$ cat src/rtl/mem_arb_pkg.sv
// mem_arb_pkg: shared types and constants for the fetch/data SRAM arbiter.
package mem_arb_pkg;
    typedef enum logic [1:0] {OWN_NONE = 2'd0, OWN_IF = 2'd1, OWN_DM = 2'd2} owner_t;
    localparam logic [3:0] BE_ALL = 4'hF;
    localparam int WORD_BYTES = 4;
endpackage

$ cat src/rtl/mem_arb_starve_ctr.sv
// mem_arb_starve_ctr: counts data wins over a waiting fetch; raises force_if at the limit.
module mem_arb_starve_ctr #(
    parameter int STARVE_LIMIT = 4
) (
    input  logic clk_i,
    input  logic rstn_i,
    input  logic inc,
    input  logic clr,
    output logic force_if
);
    localparam int CW = $clog2(STARVE_LIMIT + 1);
    logic [CW-1:0] cnt;
    always_ff @(posedge clk_i or negedge rstn_i)
        if (!rstn_i)
            cnt <= '0;
        else if (clr)
            cnt <= '0;
        else if (inc && !force_if)
            cnt <= cnt + 1'b1;
    assign force_if = (cnt == CW'(STARVE_LIMIT));
endmodule

$ cat src/rtl/mem_port_arbiter.sv
// mem_port_arbiter: shares one single-port SRAM between fetch and data ports,
// data-priority with a starvation guard, fixed one-cycle read response.
module mem_port_arbiter
    import mem_arb_pkg::*;
#(
    parameter int AW           = 10,
    parameter int STARVE_LIMIT = 4
) (
    input  logic          clk_i,
    input  logic          rstn_i,
    input  logic          if_req_i,
    input  logic [31:0]   if_addr_i,
    output logic          if_gnt_o,
    output logic          if_rvalid_o,
    output logic [31:0]   if_rdata_o,
    input  logic          dm_req_i,
    input  logic          dm_we_i,
    input  logic [3:0]    dm_be_i,
    input  logic [31:0]   dm_addr_i,
    input  logic [31:0]   dm_wdata_i,
    output logic          dm_gnt_o,
    output logic          dm_rvalid_o,
    output logic [31:0]   dm_rdata_o,
    output logic          sram_en_o,
    output logic          sram_we_o,
    output logic [3:0]    sram_be_o,
    output logic [AW-1:0] sram_addr_o,
    output logic [31:0]   sram_wdata_o,
    input  logic [31:0]   sram_rdata_i
);
    localparam int OFS = $clog2(WORD_BYTES);
    logic        dm_sel, if_sel, force_if, dm_wr;
    logic [31:0] if_hold, dm_hold;
    owner_t      owner;
    logic        unused_addr_bits;

    assign unused_addr_bits = ^{if_addr_i[31:AW+OFS], if_addr_i[OFS-1:0],
                                dm_addr_i[31:AW+OFS], dm_addr_i[OFS-1:0]};

    assign dm_sel   = dm_req_i && !force_if;
    assign if_sel   = if_req_i && !dm_sel;
    assign dm_gnt_o = dm_sel;
    assign if_gnt_o = if_sel;

    assign sram_en_o    = dm_sel || if_sel;
    assign sram_we_o    = dm_sel && dm_we_i;
    assign sram_be_o    = dm_sel ? (dm_we_i ? dm_be_i : BE_ALL) : (if_sel ? BE_ALL : 4'h0);
    assign sram_addr_o  = dm_sel ? dm_addr_i[AW+OFS-1:OFS] : (if_sel ? if_addr_i[AW+OFS-1:OFS] : '0);
    assign sram_wdata_o = dm_sel ? dm_wdata_i : '0;

    mem_arb_starve_ctr #(.STARVE_LIMIT(STARVE_LIMIT)) u_starve (
        .clk_i    (clk_i),
        .rstn_i   (rstn_i),
        .inc      (dm_sel && if_req_i),
        .clr      (if_sel || !if_req_i),
        .force_if (force_if)
    );

    always_ff @(posedge clk_i or negedge rstn_i)
        if (!rstn_i) begin
            owner   <= OWN_NONE;
            dm_wr   <= 1'b0;
            if_hold <= '0;
            dm_hold <= '0;
        end else begin
            owner   <= dm_sel ? OWN_DM : (if_sel ? OWN_IF : OWN_NONE);
            dm_wr   <= dm_sel && dm_we_i;
            if_hold <= if_rdata_o;
            dm_hold <= dm_rdata_o;
        end

    // Read data passes straight through in the response cycle, then is held.
    assign if_rvalid_o = (owner == OWN_IF);
    assign dm_rvalid_o = (owner == OWN_DM);
    assign if_rdata_o  = if_rvalid_o ? sram_rdata_i : if_hold;
    assign dm_rdata_o  = (dm_rvalid_o && !dm_wr) ? sram_rdata_i : dm_hold;
endmodule

$ cat config.mk
export PLATFORM = asap7
export DESIGN_NAME = mem_port_arbiter
export DESIGN_NICKNAME = d
export VERILOG_FILES = /design/src/rtl/mem_arb_pkg.sv /design/src/rtl/mem_arb_starve_ctr.sv /design/src/rtl/mem_port_arbiter.sv
export SDC_FILE = /design/constraint.sdc
export NUM_CORES = 1
export LEC_CHECK = 0
export BUFFER_PORTS_ARGS = -buffer_cell BUFx3_ASAP7_75t_R
export CORE_UTILIZATION = 41
export CORNER = TC
export CTS_CLUSTER_SIZE = 12
export DETAILED_ROUTE_END_ITERATION = 10
export GPL_TIMING_DRIVEN = 0
export PLACE_DENSITY = 0.78
export SETUP_SLACK_MARGIN = 10.0
export SYNTH_ARGS = -nofsm -noshare
export SYNTH_HDL_FRONTEND = slang
export SYNTH_SLANG_ARGS = --single-unit
$ cat constraint.sdc
# times in ps, capacitances in fF
create_clock -name clk_i -period 200 [get_ports clk_i]
set_input_delay 10 -clock clk_i [delete_from_list [all_inputs] [get_ports clk_i]]
set_output_delay 10 -clock clk_i [all_outputs]
set_load 2 [all_outputs]
$ cat asap7_excerpts/config.mk
# Excerpt of asap7/config.mk
# The design's config.mk overrides what is set with ?=.
export DONT_USE_CELLS          = *x1p*_ASAP7* *xp*_ASAP7*
export DONT_USE_CELLS          += SDF* ICG*
export IO_PLACER_H             ?= M4
export IO_PLACER_V             ?= M5
export MIN_ROUTING_LAYER       ?= M2
export MIN_CLK_ROUTING_LAYER   ?= M4
export MAX_ROUTING_LAYER       ?= M7
$ cat asap7_excerpts/tech.lef
# Excerpt of asap7/lef/asap7_tech_1x_201209.lef
LAYER M1
  TYPE ROUTING ;
  DIRECTION VERTICAL ;
  PITCH 0.036 ;
  WIDTH 0.018 ;
END M1
LAYER M2
  TYPE ROUTING ;
  DIRECTION HORIZONTAL ;
  WIDTH 0.018 ;
  PITCH 0.045 0.036 ;
END M2
LAYER M3
  TYPE ROUTING ;
  DIRECTION VERTICAL ;
  PITCH 0.036 ;
  WIDTH 0.018 ;
END M3
LAYER M4
  TYPE ROUTING ;
  DIRECTION HORIZONTAL ;
  PITCH 0.048 ;
  WIDTH 0.024 ;
END M4
LAYER M5
  TYPE ROUTING ;
  DIRECTION VERTICAL ;
  PITCH 0.048 ;
  WIDTH 0.024 ;
END M5
LAYER M6
  TYPE ROUTING ;
  DIRECTION HORIZONTAL ;
  PITCH 0.064 ;
  WIDTH 0.032 ;
END M6
LAYER M7
  TYPE ROUTING ;
  DIRECTION VERTICAL ;
  PITCH 0.064 ;
  WIDTH 0.032 ;
  TYPE ROUTING ;
  DIRECTION VERTICAL ;
END M7
# Excerpt of asap7/lef/asap7sc7p5t_28_R_1x_220121a.lef
SITE asap7sc7p5t
  CLASS CORE ;
  SIZE 0.054 BY 0.270 ;
END asap7sc7p5t
$ cat asap7_excerpts/setRC.tcl
# Excerpt of asap7/setRC.tcl
# kohm/um and fF/um, for estimates until the routed wires are extracted.
set_layer_rc -layer M2 -resistance 4.62311E-02 -capacitance 1.84542E-01
set_layer_rc -layer M3 -resistance 3.63251E-02 -capacitance 1.53955E-01
set_layer_rc -layer M4 -resistance 2.03083E-02 -capacitance 1.89434E-01
set_layer_rc -layer M5 -resistance 1.93005E-02 -capacitance 1.71593E-01
set_layer_rc -layer M6 -resistance 1.18619E-02 -capacitance 1.76146E-01
set_layer_rc -layer M7 -resistance 1.25311E-02 -capacitance 1.47030E-01
set_wire_rc -signal -resistance 3.23151E-02 -capacitance 1.73323E-01
set_wire_rc -clock -resistance 5.13971E-02 -capacitance 1.44549E-01
$ cat asap7_excerpts/cells.lib
/* An excerpt, not the whole library; the values are those that the flow read. It holds, for a
   selection of cell families, the type with the most instances after synthesis of the first run.
   Some cells of the worst setup path after synthesis of the first run are included. Delay tables
   are given for some arcs of that path. Further tables are examples, with their first few index
   points only. Units and nominal conditions, the same in each file, are given once. Other cells,
   attributes and tables are omitted. */
/* asap7/lib/NLDM/asap7sc7p5t_AO_RVT_TT_nldm_211120.lib.gz */
library (asap7sc7p5t_AO_RVT_TT_nldm_211120) {
  delay_model : table_lookup;
  capacitive_load_unit (1,ff);
  leakage_power_unit : "1pW";
  time_unit : "1ps";
  voltage_unit : "1V";
  nom_temperature : 25;
  nom_voltage : 0.7;
  operating_conditions (PVT_0P7V_25C) {
    process : 1;
    temperature : 25;
    voltage : 0.7;
  }
  cell (AOI21x1_ASAP7_75t_R) {
    area : 0.11664;
    leakage_power () {
      value : 126.959;
    }
    pin (Y) {
      direction : output;
      function : "(!A1 * !B) + (!A2 * !B)";
    }
    pin (A1) {
      direction : input;
      capacitance : 1.11252;
    }
    pin (A2) {
      direction : input;
      capacitance : 0.963289;
    }
    pin (B) {
      direction : input;
      capacitance : 1.13437;
    }
  }
}
/* asap7/lib/NLDM/asap7sc7p5t_INVBUF_RVT_TT_nldm_220122.lib.gz */
library (asap7sc7p5t_INVBUF_RVT_TT_nldm_211120) {
  cell (INVx1_ASAP7_75t_R) {
    area : 0.04374;
    leakage_power () {
      value : 51.1588;
    }
    pin (Y) {
      direction : output;
      function : "!A";
    }
    pin (A) {
      direction : input;
      capacitance : 0.619928;
    }
  }
}
/* asap7/lib/NLDM/asap7sc7p5t_OA_RVT_TT_nldm_211120.lib.gz */
library (asap7sc7p5t_OA_RVT_TT_nldm_211120) {
  cell (OA21x2_ASAP7_75t_R) {
    area : 0.10206;
    leakage_power () {
      value : 177.822;
    }
    pin (Y) {
      direction : output;
      function : "(A1 * B) + (A2 * B)";
    }
    pin (A1) {
      direction : input;
      capacitance : 0.554684;
    }
    pin (A2) {
      direction : input;
      capacitance : 0.584891;
    }
    pin (B) {
      direction : input;
      capacitance : 0.572654;
    }
  }
}
/* asap7/lib/NLDM/asap7sc7p5t_SEQ_RVT_TT_nldm_220123.lib */
library (asap7sc7p5t_SEQ_RVT_TT_nldm_220123) {
  lu_table_template (delay_template_7x7) {
    variable_1 : input_net_transition;
    variable_2 : total_output_net_capacitance;
  }
  power_lut_template (passive_power_template_7x1) {
    variable_1 : input_transition_time;
  }
  cell (DFFASRHQNx1_ASAP7_75t_R) {
    area : 0.37908;
    leakage_power () {
      value : 288.555;
    }
    pin (QN) {
      direction : output;
      function : "IQN";
      timing () {
        related_pin : "CLK";
        timing_sense : non_unate;
        timing_type : rising_edge;
        cell_rise (delay_template_7x7) {
          index_1 ("5, 10, 20, 40, 80, 160, 320");
          index_2 ("0.72, 1.44, 2.88, 5.76, 11.52, 23.04, 46.08");
          values ( \
            "51.286, 56.4726, 65.0016, 79.1087, 103.387, 149.391, 240.437", \
            "53.0107, 58.1956, 66.7304, 80.8384, 105.117, 151.12, 242.151", \
            "56.3661, 61.5683, 70.0939, 84.197, 108.496, 154.343, 245.679", \
            "61.9452, 67.1315, 75.668, 89.7751, 114.05, 160.054, 251.087", \
            "69.8395, 75.034, 83.5705, 97.6775, 121.97, 167.944, 259.157", \
            "80.5917, 85.7686, 94.3048, 108.414, 132.658, 178.637, 269.669", \
            "94.6007, 99.7828, 108.309, 122.414, 146.703, 192.672, 283.54" \
          );
        }
      }
    }
    pin (CLK) {
      direction : input;
      capacitance : 0.462899;
      internal_power () {
        when : "(!D * !RESETN * !SETN * !QN)";
        rise_power (passive_power_template_7x1) {
          index_1 ("5, 10, 20");
          values ( \
            "0.267014, 0.264108, 0.259228" \
          );
        }
      }
    }
    pin (D) {
      direction : input;
      capacitance : 0.561679;
    }
    pin (RESETN) {
      direction : input;
      capacitance : 0.73979;
    }
    pin (SETN) {
      direction : input;
      capacitance : 1.07945;
    }
    ff (IQN,IQNN) {
      clear : "!SETN";
      clocked_on : "CLK";
      next_state : "!D";
      preset : "!RESETN";
    }
  }
}
/* asap7/lib/NLDM/asap7sc7p5t_SIMPLE_RVT_TT_nldm_211120.lib.gz */
library (asap7sc7p5t_SIMPLE_RVT_TT_nldm_211120) {
  lu_table_template (delay_template_7x7_x1) {
    variable_1 : input_net_transition;
    variable_2 : total_output_net_capacitance;
  }
  cell (AND2x2_ASAP7_75t_R) {
    area : 0.08748;
    leakage_power () {
      value : 149.786;
    }
    pin (Y) {
      direction : output;
      function : "(A * B)";
    }
    pin (A) {
      direction : input;
      capacitance : 0.483326;
    }
    pin (B) {
      direction : input;
      capacitance : 0.526322;
    }
  }
  cell (NAND2x2_ASAP7_75t_R) {
    area : 0.1458;
    pin (Y) {
      direction : output;
      function : "(!A) + (!B)";
      timing () {
        related_pin : "B";
        timing_sense : negative_unate;
        timing_type : combinational;
        cell_fall (delay_template_7x7_x1) {
          index_1 ("5, 10, 20, 40, 80, 160, 320");
          index_2 ("1.44, 2.88, 5.76, 11.52, 23.04, 46.08, 92.16");
          values ( \
            "6.6907, 8.81824, 12.998, 21.2762, 37.8452, 70.8431, 136.907", \
            "8.28015, 10.4692, 14.6821, 22.9604, 39.4887, 72.4821, 138.552", \
            "10.3667, 13.2746, 17.8812, 26.0806, 42.7069, 75.7396, 141.691", \
            "13.0418, 17.0663, 23.338, 32.9277, 49.4609, 82.2981, 148.243", \
            "16.1875, 21.5632, 30.1308, 43.3229, 62.8955, 95.7651, 161.889", \
            "19.5109, 26.8865, 38.7054, 56.6255, 83.0097, 122.877, 189.065", \
            "21.7025, 32.0302, 47.9906, 72.6383, 109.152, 162.403, 242.43" \
          );
        }
      }
    }
    pin (A) {
      direction : input;
      capacitance : 1.92205;
    }
    pin (B) {
      direction : input;
      capacitance : 2.03952;
    }
  }
}
## The excerpt's cells in the synthesized netlist of the first run

Cells by type:

| cell type | number | area of all instances (µm²) |
|---|---|---|
| DFFASRHQNx1 | 70 | 26.536 |
| AOI21x1 | 63 | 7.348 |
| AND2x2 | 36 | 3.149 |
| INVx1 | 36 | 1.575 |
| OA21x2 | 32 | 3.266 |
| NAND2x2 | 1 | 0.146 |
| types not in the excerpt (17) | 114 | 12.043 |
| total | 352 | 54.063 |

## Slew, load and delay along the worst setup path after synthesis of the first run

OpenSTA, ideal clock, no wires.

- Path type: reg-to-reg
- Clock arrival at the launching flip-flop: 0.0 ps

Arc by arc:

| cell type | timing arc | edge in and out | input transition (ps) | load capacitance (fF) | arc delay (ps) | arrival at the output (ps) |
|---|---|---|---|---|---|---|
| DFFASRHQNx1 | CLK to QN | rise to rise | 0.0 | 5.36 | 75.4 | 75.4 |
| NAND2x2 | B to Y | rise to fall | 59.9 | 2.10 | 16.8 | 92.2 |
| OAI21x1 | A2 to Y | fall to rise | 20.3 | 2.86 | 22.8 | 115.0 |
| BUFx2 | A to Y | rise to rise | 39.2 | 5.53 | 36.4 | 151.4 |
| AND2x2 | B to Y | rise to rise | 28.4 | 2.56 | 29.1 | 180.5 |

- Arrival: 180.5 ps
- Required time: 174.3 ps
- Setup slack: -6.2 ps

==> impl_metrics.tcl, run 1 <==
set metrics [dict create \
    port_buffers 207 \
    synth_warnings 1 \
    setup_violations 148 \
    insertion_delay_ps 62 \
    cp_slowest_stage_delay_ps 69 \
    drive_above_1_share_pct 61.52 \
    coreArea_um2 129.8 \
    period_share_pct 141.3 \
    grt_max_degree 71 \
    rsz0062_at_grt "true" \
    m2_usage_pct 20.66 \
    ys_async_sr_fraction_pct 100.0 \
    track_usage_pct 10.64 \
    whs_ps -4.339 \
    violations "negative hold slack, negative setup slack" \
    synthesis.instances 352 \
    switchingPower_uw 404.3 \
    clock_sinks 70 \
    fp.dieW_um 13.48 \
    via_per_inst 6.138 \
    slew_headroom_pct 26.66 \
    yosysMostFrequentCell "DFFASRHQNx1" \
    nets 885 \
    die_area_um2 181.8 \
    cts_root_buffer "BUFx4" \
    yosysTopAreaCell "DFFASRHQNx1" \
    m4_length_um 243 \
    fin_area_um2 92.16 \
    cts-htree-levels 3 \
    grt_use_m4_pct 6.271 \
    dp_hpwl_mm 1.156 \
    endpoint_kind "output port" \
    critPathRequiredTime_ps 190 \
    clock_path_buffers 2 \
    synth.yosys.seq_area_share_pct 49.08 \
    cp_num_buf_inv 4 \
    grt_pass1_wl_mm 2.448 \
    crit_fanout 7 \
    crit_arrival_ps 273 \
    vias 5125 \
    worst_slew_pin_slew_ps 234.7 \
    start_util_pct 41.64 \
    antennaDiodeCount 0 \
    swShare_pct 31.48 \
    syn_avg_cell_area_um2 0.1536 \
    crit_type "register to output port" \
    skew_ps 3.828 \
    synth_top_area_share_pct 49.08 \
    slew_viol_final 0 \
    drtAntennaViolNets 0 \
    p_leak_uw 0.08123 \
    route.m3.wl_um 795 \
    syn_to_final_growth_pct 70.47 \
    fin_setup_tns_ps -8855 \
    p_clk_share_pct 19.6 \
    hold_viol 2 \
    startpoint_type "register" \
    drt-m2-wl_um 493 \
    min_period_ps 282.6 \
    drt_wl_total_mm 1.612 \
    hold_path_class "input port to asynchronous set/reset pin" \
    p_comb_share_pct 43.6 \
    syn-cell-area_um2 54.06 \
    overflow 0 \
    critPathTopFamily "buffers and inverters" \
    io_pins 253 \
    cp_slowest_cell "DFFASRHQNx1" \
    maxCapViolations 0 \
    status "finished, violations left" \
    synthFlopType "DFFASRHQNx1" \
    cp_cell_sequence "INVx1 > OR3x1 > BUFx6f > BUFx12f > AOI21x1 > BUFx3" \
    drt-initial-drc-count 82 \
    drc 0 \
    die_y_um 13.48 \
    grt_use_m3_pct 21.61 \
    p_total_uw 1284 \
    fmax_mhz 3539 \
    synth_commonest_cells "70 x DFFASRHQNx1, 63 x AOI21x1, 36 x AND2x2, 36 x INVx1" \
    place_congestion 0.6133 \
    synth_area_leaders "DFFASRHQNx1 49%, AOI21x1 14%, AND4x1 6.0%" \
    clk_pin_slew_ps 21 \
    p_seq_share_pct 36.9 \
    cts_tree "built" \
    ir_drop_mv 5.402 \
    wl_per_cell_um 1.931 \
    fin_ws_ps -82.59 \
    placed_area_um2 77.90 \
    first_global_vias 5037 \
    ys_seq_elements 70 \
    rows 42 \
    drt_pre_antenna_iters 3 \
    grt.busiest_layer "M3" \
    cts-buffers-inserted 9 \
    synth_cell_type_count 23 \
    power_density_nw_per_um2 13940 \
    internal-power_uw 879.9 \
]
## final timing paths
kind | cells past startpoint | slack [ps] | startpoint | endpoint
hold reg to reg | 1 | 54 | if_hold[30] | if_hold[30]
max in group asynchronous | 2 | 149 | rstn_i | if_hold[19]
setup reg to reg | 6 | -26 | owner[0] | dm_hold[9]
min in group clk_i | 5 | 3 | sram_rdata_i[24] | if_hold[24]
setup / recovery | 6 | -83 | owner[0] | dm_rdata_o[9]
hold / removal | 2 | -4 | rstn_i | if_hold[8]
## routing by layer
| layer | up-vias | share of wire, % |
|---|---|---|
| M7 | - | 0 |
| M6 | 0 | 0 |
| M5 | 0 | 5.0 |
| M4 | 102 | 15 |
| M3 | 436 | 49 |
| M2 | 2674 | 31 |
| M1 | 1913 | - |
## timing repair
item	CTS	global route
hold buffers	66	1
setup endpoints to repair	180	183
gates cloned	7	3
gates resized for setup	81	22
setup buffers	17	21
hold endpoints to repair	132	1
pin swaps	17	20
## registers in the layout, summed over array words and instances, names as in the netlist
signal and count:
owner 2, dm_wr 1, if_hold 32, u_starve.cnt 3, dm_hold 32
## cell type report
type	instances	area [µm²]
Fill cell	600	37.66
Timing Repair Buffer	316	29.31
Sequential cell	70	26.54
Multi-Input combinational cell	210	22.86
Buffer	34	4.870
Tie cell	70	3.062
Tap cell	84	2.449
Inverter	37	1.662
Clock buffer	13	1.341
Clock inverter	1	0.07290
## power by group through the flow
| stage | clock [µW] | sequential (µW) | combinational [µW] |
|---|---|---|---|
| 3_5_place_dp | 0 | 484 | 464 |
| 6_report | 251 | 473 | 560 |
| 2_1_floorplan | 0 | 480 | 262 |
| 5_1_grt | 270 | 476 | 581 |
| 3_3_place_gp | 0 | 482 | 460 |
| 4_1_cts | 256 | 473 | 534 |
## layout by cell type, fill, tap and decap left out
cell type and count:
OA21x2 32, BUFx10 1, OA211x2 10, OR2x2 1, DFFASRHQNx1 70, OA22x2 4, AND4x1 32, TIEHIx1 70
XOR2x2 2, AO21x1 10, BUFx4 10, INVx2 1, BUFx2 78, AND2x2 31, INVx3 2, BUFx12f 10
OR3x1 2, AND2x4 15, OAI21x1 4, INVx1 35, BUFx6f 49, BUFx4f 1, AND3x1 3, NAND2x2 1
AOI21x1 63, BUFx3 214
## cell families (layout without fill, tap and decap cells)
group / Yosys count / in the layout / share of synthesized area (%)
buffers and inverters: 71 / 401 / 9.088
DFF: 70 / 70 / 49.08
and+or+nand+nor: 85 / 85 / 15.80
other: 1 / 70 / 0.08091
xor gates and xnor gates: 2 / 2 / 0.5933
AOI/OAI and AO/OA: 123 / 123 / 25.35
## through the flow
| stage | std cells | util, % | worst slack [ps] |
|---|---|---|---|
| after floorplan | 421 | - | -4.527 |
| after global placement | 712 | 60.01 | -30.55 |
| after detailed placement | 712 | 60.01 | -32.95 |
| after CTS | 816 | 69.03 | -84.02 |
| after global routing | 835 | 70.99 | -92.19 |
| final | 835 | 70.99 | -82.59 |
Note: power is estimated with default switching activity, not from simulation.
==> run 2: changes to the inputs <==
--- a/config.mk
+++ b/config.mk
@@ -6,12 +6,13 @@
 export NUM_CORES = 1
 export LEC_CHECK = 0
 export BUFFER_PORTS_ARGS = -buffer_cell BUFx3_ASAP7_75t_R
-export CORE_UTILIZATION = 41
+export CORE_MARGIN = 1.2
+export CORE_UTILIZATION = 49
 export CORNER = TC
 export CTS_CLUSTER_SIZE = 12
 export DETAILED_ROUTE_END_ITERATION = 10
 export GPL_TIMING_DRIVEN = 0
-export PLACE_DENSITY = 0.78
+export PLACE_DENSITY = 0.87
 export SETUP_SLACK_MARGIN = 10.0
 export SYNTH_ARGS = -nofsm -noshare
 export SYNTH_HDL_FRONTEND = slang
==> constraint.sdc (replaced) <==
# times in ps, capacitances in fF
create_clock -name clk_i -period 360 [get_ports clk_i]
set_input_delay 18 -clock clk_i [delete_from_list [all_inputs] [get_ports clk_i]]
set_output_delay 18 -clock clk_i [all_outputs]
set_load 2 [all_outputs]
==> impl_metrics.tcl, run 2 (synthesized netlist as in run 1, its figures left out) <==
set metrics [dict create \
    overflow 0 \
    cts_tree "built" \
    nets 856 \
    rsz0062_at_grt "false" \
    drive_above_1_share_pct 59.94 \
    cp_common_cell "BUFx12f" \
    antennaDiodeCount 0 \
    cp_slowest_stage_delay_ps 91 \
    hold_viol 0 \
    cp_slowest_cell "DFFASRHQNx1" \
    slew_viol_final 0 \
    route.top_layer_used "M5" \
    fin_setup_tns_ps 0 \
    crit_fanout 10 \
    dp_hpwl_mm 1.189 \
    period_share_pct 87.77 \
    clk_pin_slew_ps 36 \
    critPathRequiredTime_ps 342 \
    reg_top3 "dm_hold x32, if_hold x32, u_starve.cnt x3" \
    place_congestion 0.5724 \
    hold_path_class "input port to register" \
    cts-buffers-inserted 9 \
    p_total_uw 689.1 \
    skew_ps 6.956 \
    min_period_ps 316.0 \
    drt_wl_total_mm 1.593 \
    coreArea_um2 106.9 \
    start_util_pct 50.56 \
    drc 0 \
    grt_pass1_wl_mm 2.443 \
    cts-htree-levels 3 \
    first_global_vias 4944 \
    ir_drop_mv 5.041 \
    clock_path_buffers 2 \
    rows 38 \
    setup_violations 0 \
    maxCapViolations 0 \
    final_common_cell "BUFx3" \
    route.m3.wl_um 772 \
    postCtsSetupBuffers 0 \
    cts_resized 0 \
    fp.dieW_um 12.90 \
    layout_common_cells "217 x BUFx3, 107 x BUFx2, 70 x DFFASRHQNx1, 70 x TIEHIx1, 63 x AOI21x1" \
    slew_headroom_pct 26.54 \
    wl_per_cell_um 1.991 \
    endpoint_kind "output port" \
    track_usage_pct 11.49 \
    post-route-util_pct 79.42 \
    io_pins 253 \
    p_leak_uw 0.06802 \
    insertion_delay_ps 65 \
    clock_sinks 70 \
    startpoint_type "register" \
    crit_type "register to output port" \
    grt_max_degree 71 \
    vias 5017 \
    drt_pre_antenna_iters 4 \
    cp_cell_sequence "NAND2x2 > OAI21x1 > INVx3 > BUFx12f > BUFx12f > AND2x4 > BUFx3" \
    cts_root_buffer "BUFx2" \
    crit_arrival_ps 298 \
    drtAntennaViolNets 0 \
    via_per_inst 6.271 \
    drt-m2-wl_um 476 \
    fmax_mhz 3165 \
    die_area_um2 166.5 \
    nFillCells 502 \
    worst_slew_pin_slew_ps 235.1 \
    m4_length_um 245 \
    power_density_nw_per_um2 8114 \
    status "finished, final reports clean" \
    die_y_um 12.90 \
    port_buffers 207 \
    drt-initial-drc-count 107 \
    fin_ws_ps 44.02 \
    syn_to_final_growth_pct 57.09 \
    pre_cts_slack_ps 119.3 \
]
==> run 2: per-layer routing <==
metal,global-route usage (%),up-vias
M7,0,-
M4,7.425,107
M2,21.68,2607
M1,-,1857
M3,23.33,446
M6,0,0
M5,4.268,0
==> run 2: power by group <==
| part | internal (µW) | switching (µW) | total (µW) |
|---|---|---|---|
| registers | 247 | 15.5 | 263 |
| clock network | 71.0 | 83.8 | 155 |
| logic | 143 | 128 | 271 |
==> run 2: area by class of cell <==
| class | count | area (µm²) | area share (%) |
|---|---|---|---|
| clock inverters | 3 | 0.2770 | 0.3262 |
| multi-input cells | 210 | 22.57 | 26.58 |
| well taps | 76 | 2.216 | 2.609 |
| plain buffers | 34 | 3.266 | 3.845 |
| tie cells | 70 | 3.062 | 3.605 |
| clock buffers | 13 | 1.414 | 1.665 |
| repair buffers | 287 | 23.94 | 28.19 |
| inverters | 37 | 1.648 | 1.940 |
| flip-flops and latches | 70 | 26.54 | 31.24 |
==> run 2: what timing repair did <==
item,CTS,global route
hold buffers,68,12
endpoints found under the hold margin,136,12
setup endpoints to repair,0,0
==> run 2: final timing paths <==
check | slack [ps] | end | cells after the start | start
max in group asynchronous | 290 | if_hold[23] | 3 | rstn_i
min in group asynchronous | 7 | if_hold[7] | 3 | rstn_i
hold / removal | 3 | if_hold[7] | 5 | sram_rdata_i[7]
hold reg to reg | 53 | if_hold[30] | 1 | if_hold[30]
setup / recovery | 44 | sram_wdata_o[17] | 7 | u_starve.cnt[0]
setup reg to reg | 140 | dm_hold[6] | 5 | dm_wr
==> run 2: through the flow <==
step / instance area [µm²] / cells / hold slack, ps
after floorplan: 57.08 / 421 / -3.163
after global placement: 77.41 / 704 / 44.19
after detailed placement: 77.41 / 704 / 43.70
after CTS: 84.05 / 788 / 0.4771
after global routing: 84.93 / 800 / 0.08388
final: 84.93 / 800 / 3.004
==> run 2: critical path: cells and delay by family (launching register included) <==
family / cells / cell delay (ps)
AOI/OAI and AO/OA: 1 / 20
buffers and inverters: 4 / 75
DFF: 1 / 91
and+or+nand+nor: 2 / 44
==> run 3: changes to the inputs <==
==> constraint.sdc (replaced) <==
# times in ps, capacitances in fF
create_clock -name clk_i -period 390 [get_ports clk_i]
set_input_delay 19.5 -clock clk_i [delete_from_list [all_inputs] [get_ports clk_i]]
set_output_delay 19.5 -clock clk_i [all_outputs]
set_load 2 [all_outputs]
==> impl_metrics.tcl, run 3 (synthesized netlist as in run 1, its figures left out) <==
set metrics [dict create \
    cts_hold_buf 67 \
    cts_resized 0 \
    drive_above_1_share_pct 59.67 \
    die_y_um 12.90 \
    clk_pin_slew_ps 36 \
    insertion_delay_ps 65 \
    fin_setup_tns_ps 0 \
    hold_viol 0 \
    power_density_nw_per_um2 7504 \
    slew_headroom_pct 23.95 \
    hold_path_class "input port to asynchronous set/reset pin" \
    whs_ps 4.444 \
    ir_drop_mv 4.622 \
    start_util_pct 50.56 \
    vias 5013 \
    reg_top3 "dm_hold x32, if_hold x32, u_starve.cnt x3" \
    setup_violations 0 \
    io_pins 253 \
    cts_root_buffer "BUFx2" \
    via_per_inst 6.306 \
    cts-htree-levels 3 \
    postCtsSetupBuffers 0 \
    cts-buffers-inserted 9 \
    worst_slew_pin_slew_ps 243.4 \
    maxCapViolations 0 \
    drc 0 \
    fmax_mhz 3152 \
    p_leak_uw 0.06768 \
    skew_ps 6.758 \
    critPathRequiredTime_ps 371 \
    clock_path_buffers 2 \
    crit_type "register to output port" \
    coreArea_um2 106.9 \
    reg2reg_setup_slack_ps 170 \
    layout_common_cells "217 x BUFx3, 102 x BUFx2, 70 x DFFASRHQNx1, 70 x TIEHIx1, 63 x AOI21x1" \
    final_common_cell "BUFx3" \
    grt_pass1_wl_mm 2.441 \
    fp.dieW_um 12.90 \
    endpoint_kind "output port" \
    syn_to_final_growth_pct 56.42 \
    crit_fanout 10 \
    first_global_vias 4938 \
    dp_hpwl_mm 1.189 \
    rows 38 \
    cts_tree "built" \
    port_buffers 207 \
    drt_wl_total_mm 1.573 \
    drtAntennaViolNets 0 \
    slew_viol_final 0 \
    die_area_um2 166.5 \
    nets 851 \
    rsz0062_at_grt "false" \
    overflow 0 \
    drt_pre_antenna_iters 4 \
    clock_sinks 70 \
    track_usage_pct 11.49 \
    min_period_ps 317.3 \
    period_share_pct 81.35 \
    startpoint_type "register" \
    wl_per_cell_um 1.979 \
    place_congestion 0.5724 \
    drt-initial-drc-count 101 \
    post-route-util_pct 79.08 \
    antennaDiodeCount 0 \
    crit_arrival_ps 298 \
    grt_max_degree 71 \
    status "finished, final reports clean" \
]
run 3: changes by cell type in the layout (fill, tap and decap cells not counted):
cell and change:
BUFx2 -5
run 3: final timing paths:
path                                         end  cells after the start             from
min in group clk_i                    if_hold[7]                      5  sram_rdata_i[7]
worst min-delay path                  if_hold[7]                      3           rstn_i
worst max register to register        dm_hold[6]                      5            dm_wr
worst min register to register       if_hold[30]                      1      if_hold[30]
max in group asynchronous            dm_hold[25]                      3           rstn_i
worst max-delay path            sram_wdata_o[21]                      7  u_starve.cnt[0]
run 3: metal layers:
layer,wire [µm],GRT usage (%)
M7,0,0
M6,0,0
M5,96,4.268
M4,242,7.425
M3,760,23.31
M2,473,21.68
run 3: cell type report:
class / count / area [µm²]
sequential: 70 / 26.54
timing repair buffer: 282 / 23.58
multi-input combinational: 210 / 22.57
fill: 496 / 22.37
buffer: 34 / 3.266
tie: 70 / 3.062
tap: 76 / 2.216
inverter: 37 / 1.648
clock buffer: 13 / 1.414
clock inverter: 3 / 0.2770
run 3: where the power goes:
group	total [µW]	internal (µW)	switching (µW)
Clock	143	65.6	77.0
Combinational	249	131	118
Sequential	243	228	14.3
Total	635	425	209
run 3: through the flow:
stage | std cells | cell area [µm²] | worst slack, ps | power, µW
global placement | 704 | 77.41 | 150.6 | 481.8
finish | 795 | 84.56 | 72.74 | 634.6
global route | 795 | 84.56 | 56.32 | 655.0
CTS | 787 | 83.98 | 70.18 | 634.7
detailed placement | 704 | 77.41 | 147.8 | 485.3
floorplan | 421 | 57.08 | 176.3 | 379.5
run 3: worst max-delay path, cell delays in order (launching register included):
cell and delay [ps]:
DFFASRHQNx1 91, NAND2x2 25, OAI21x1 20, INVx3 17, BUFx12f 21, BUFx12f 20, AND2x4 19, BUFx3 18
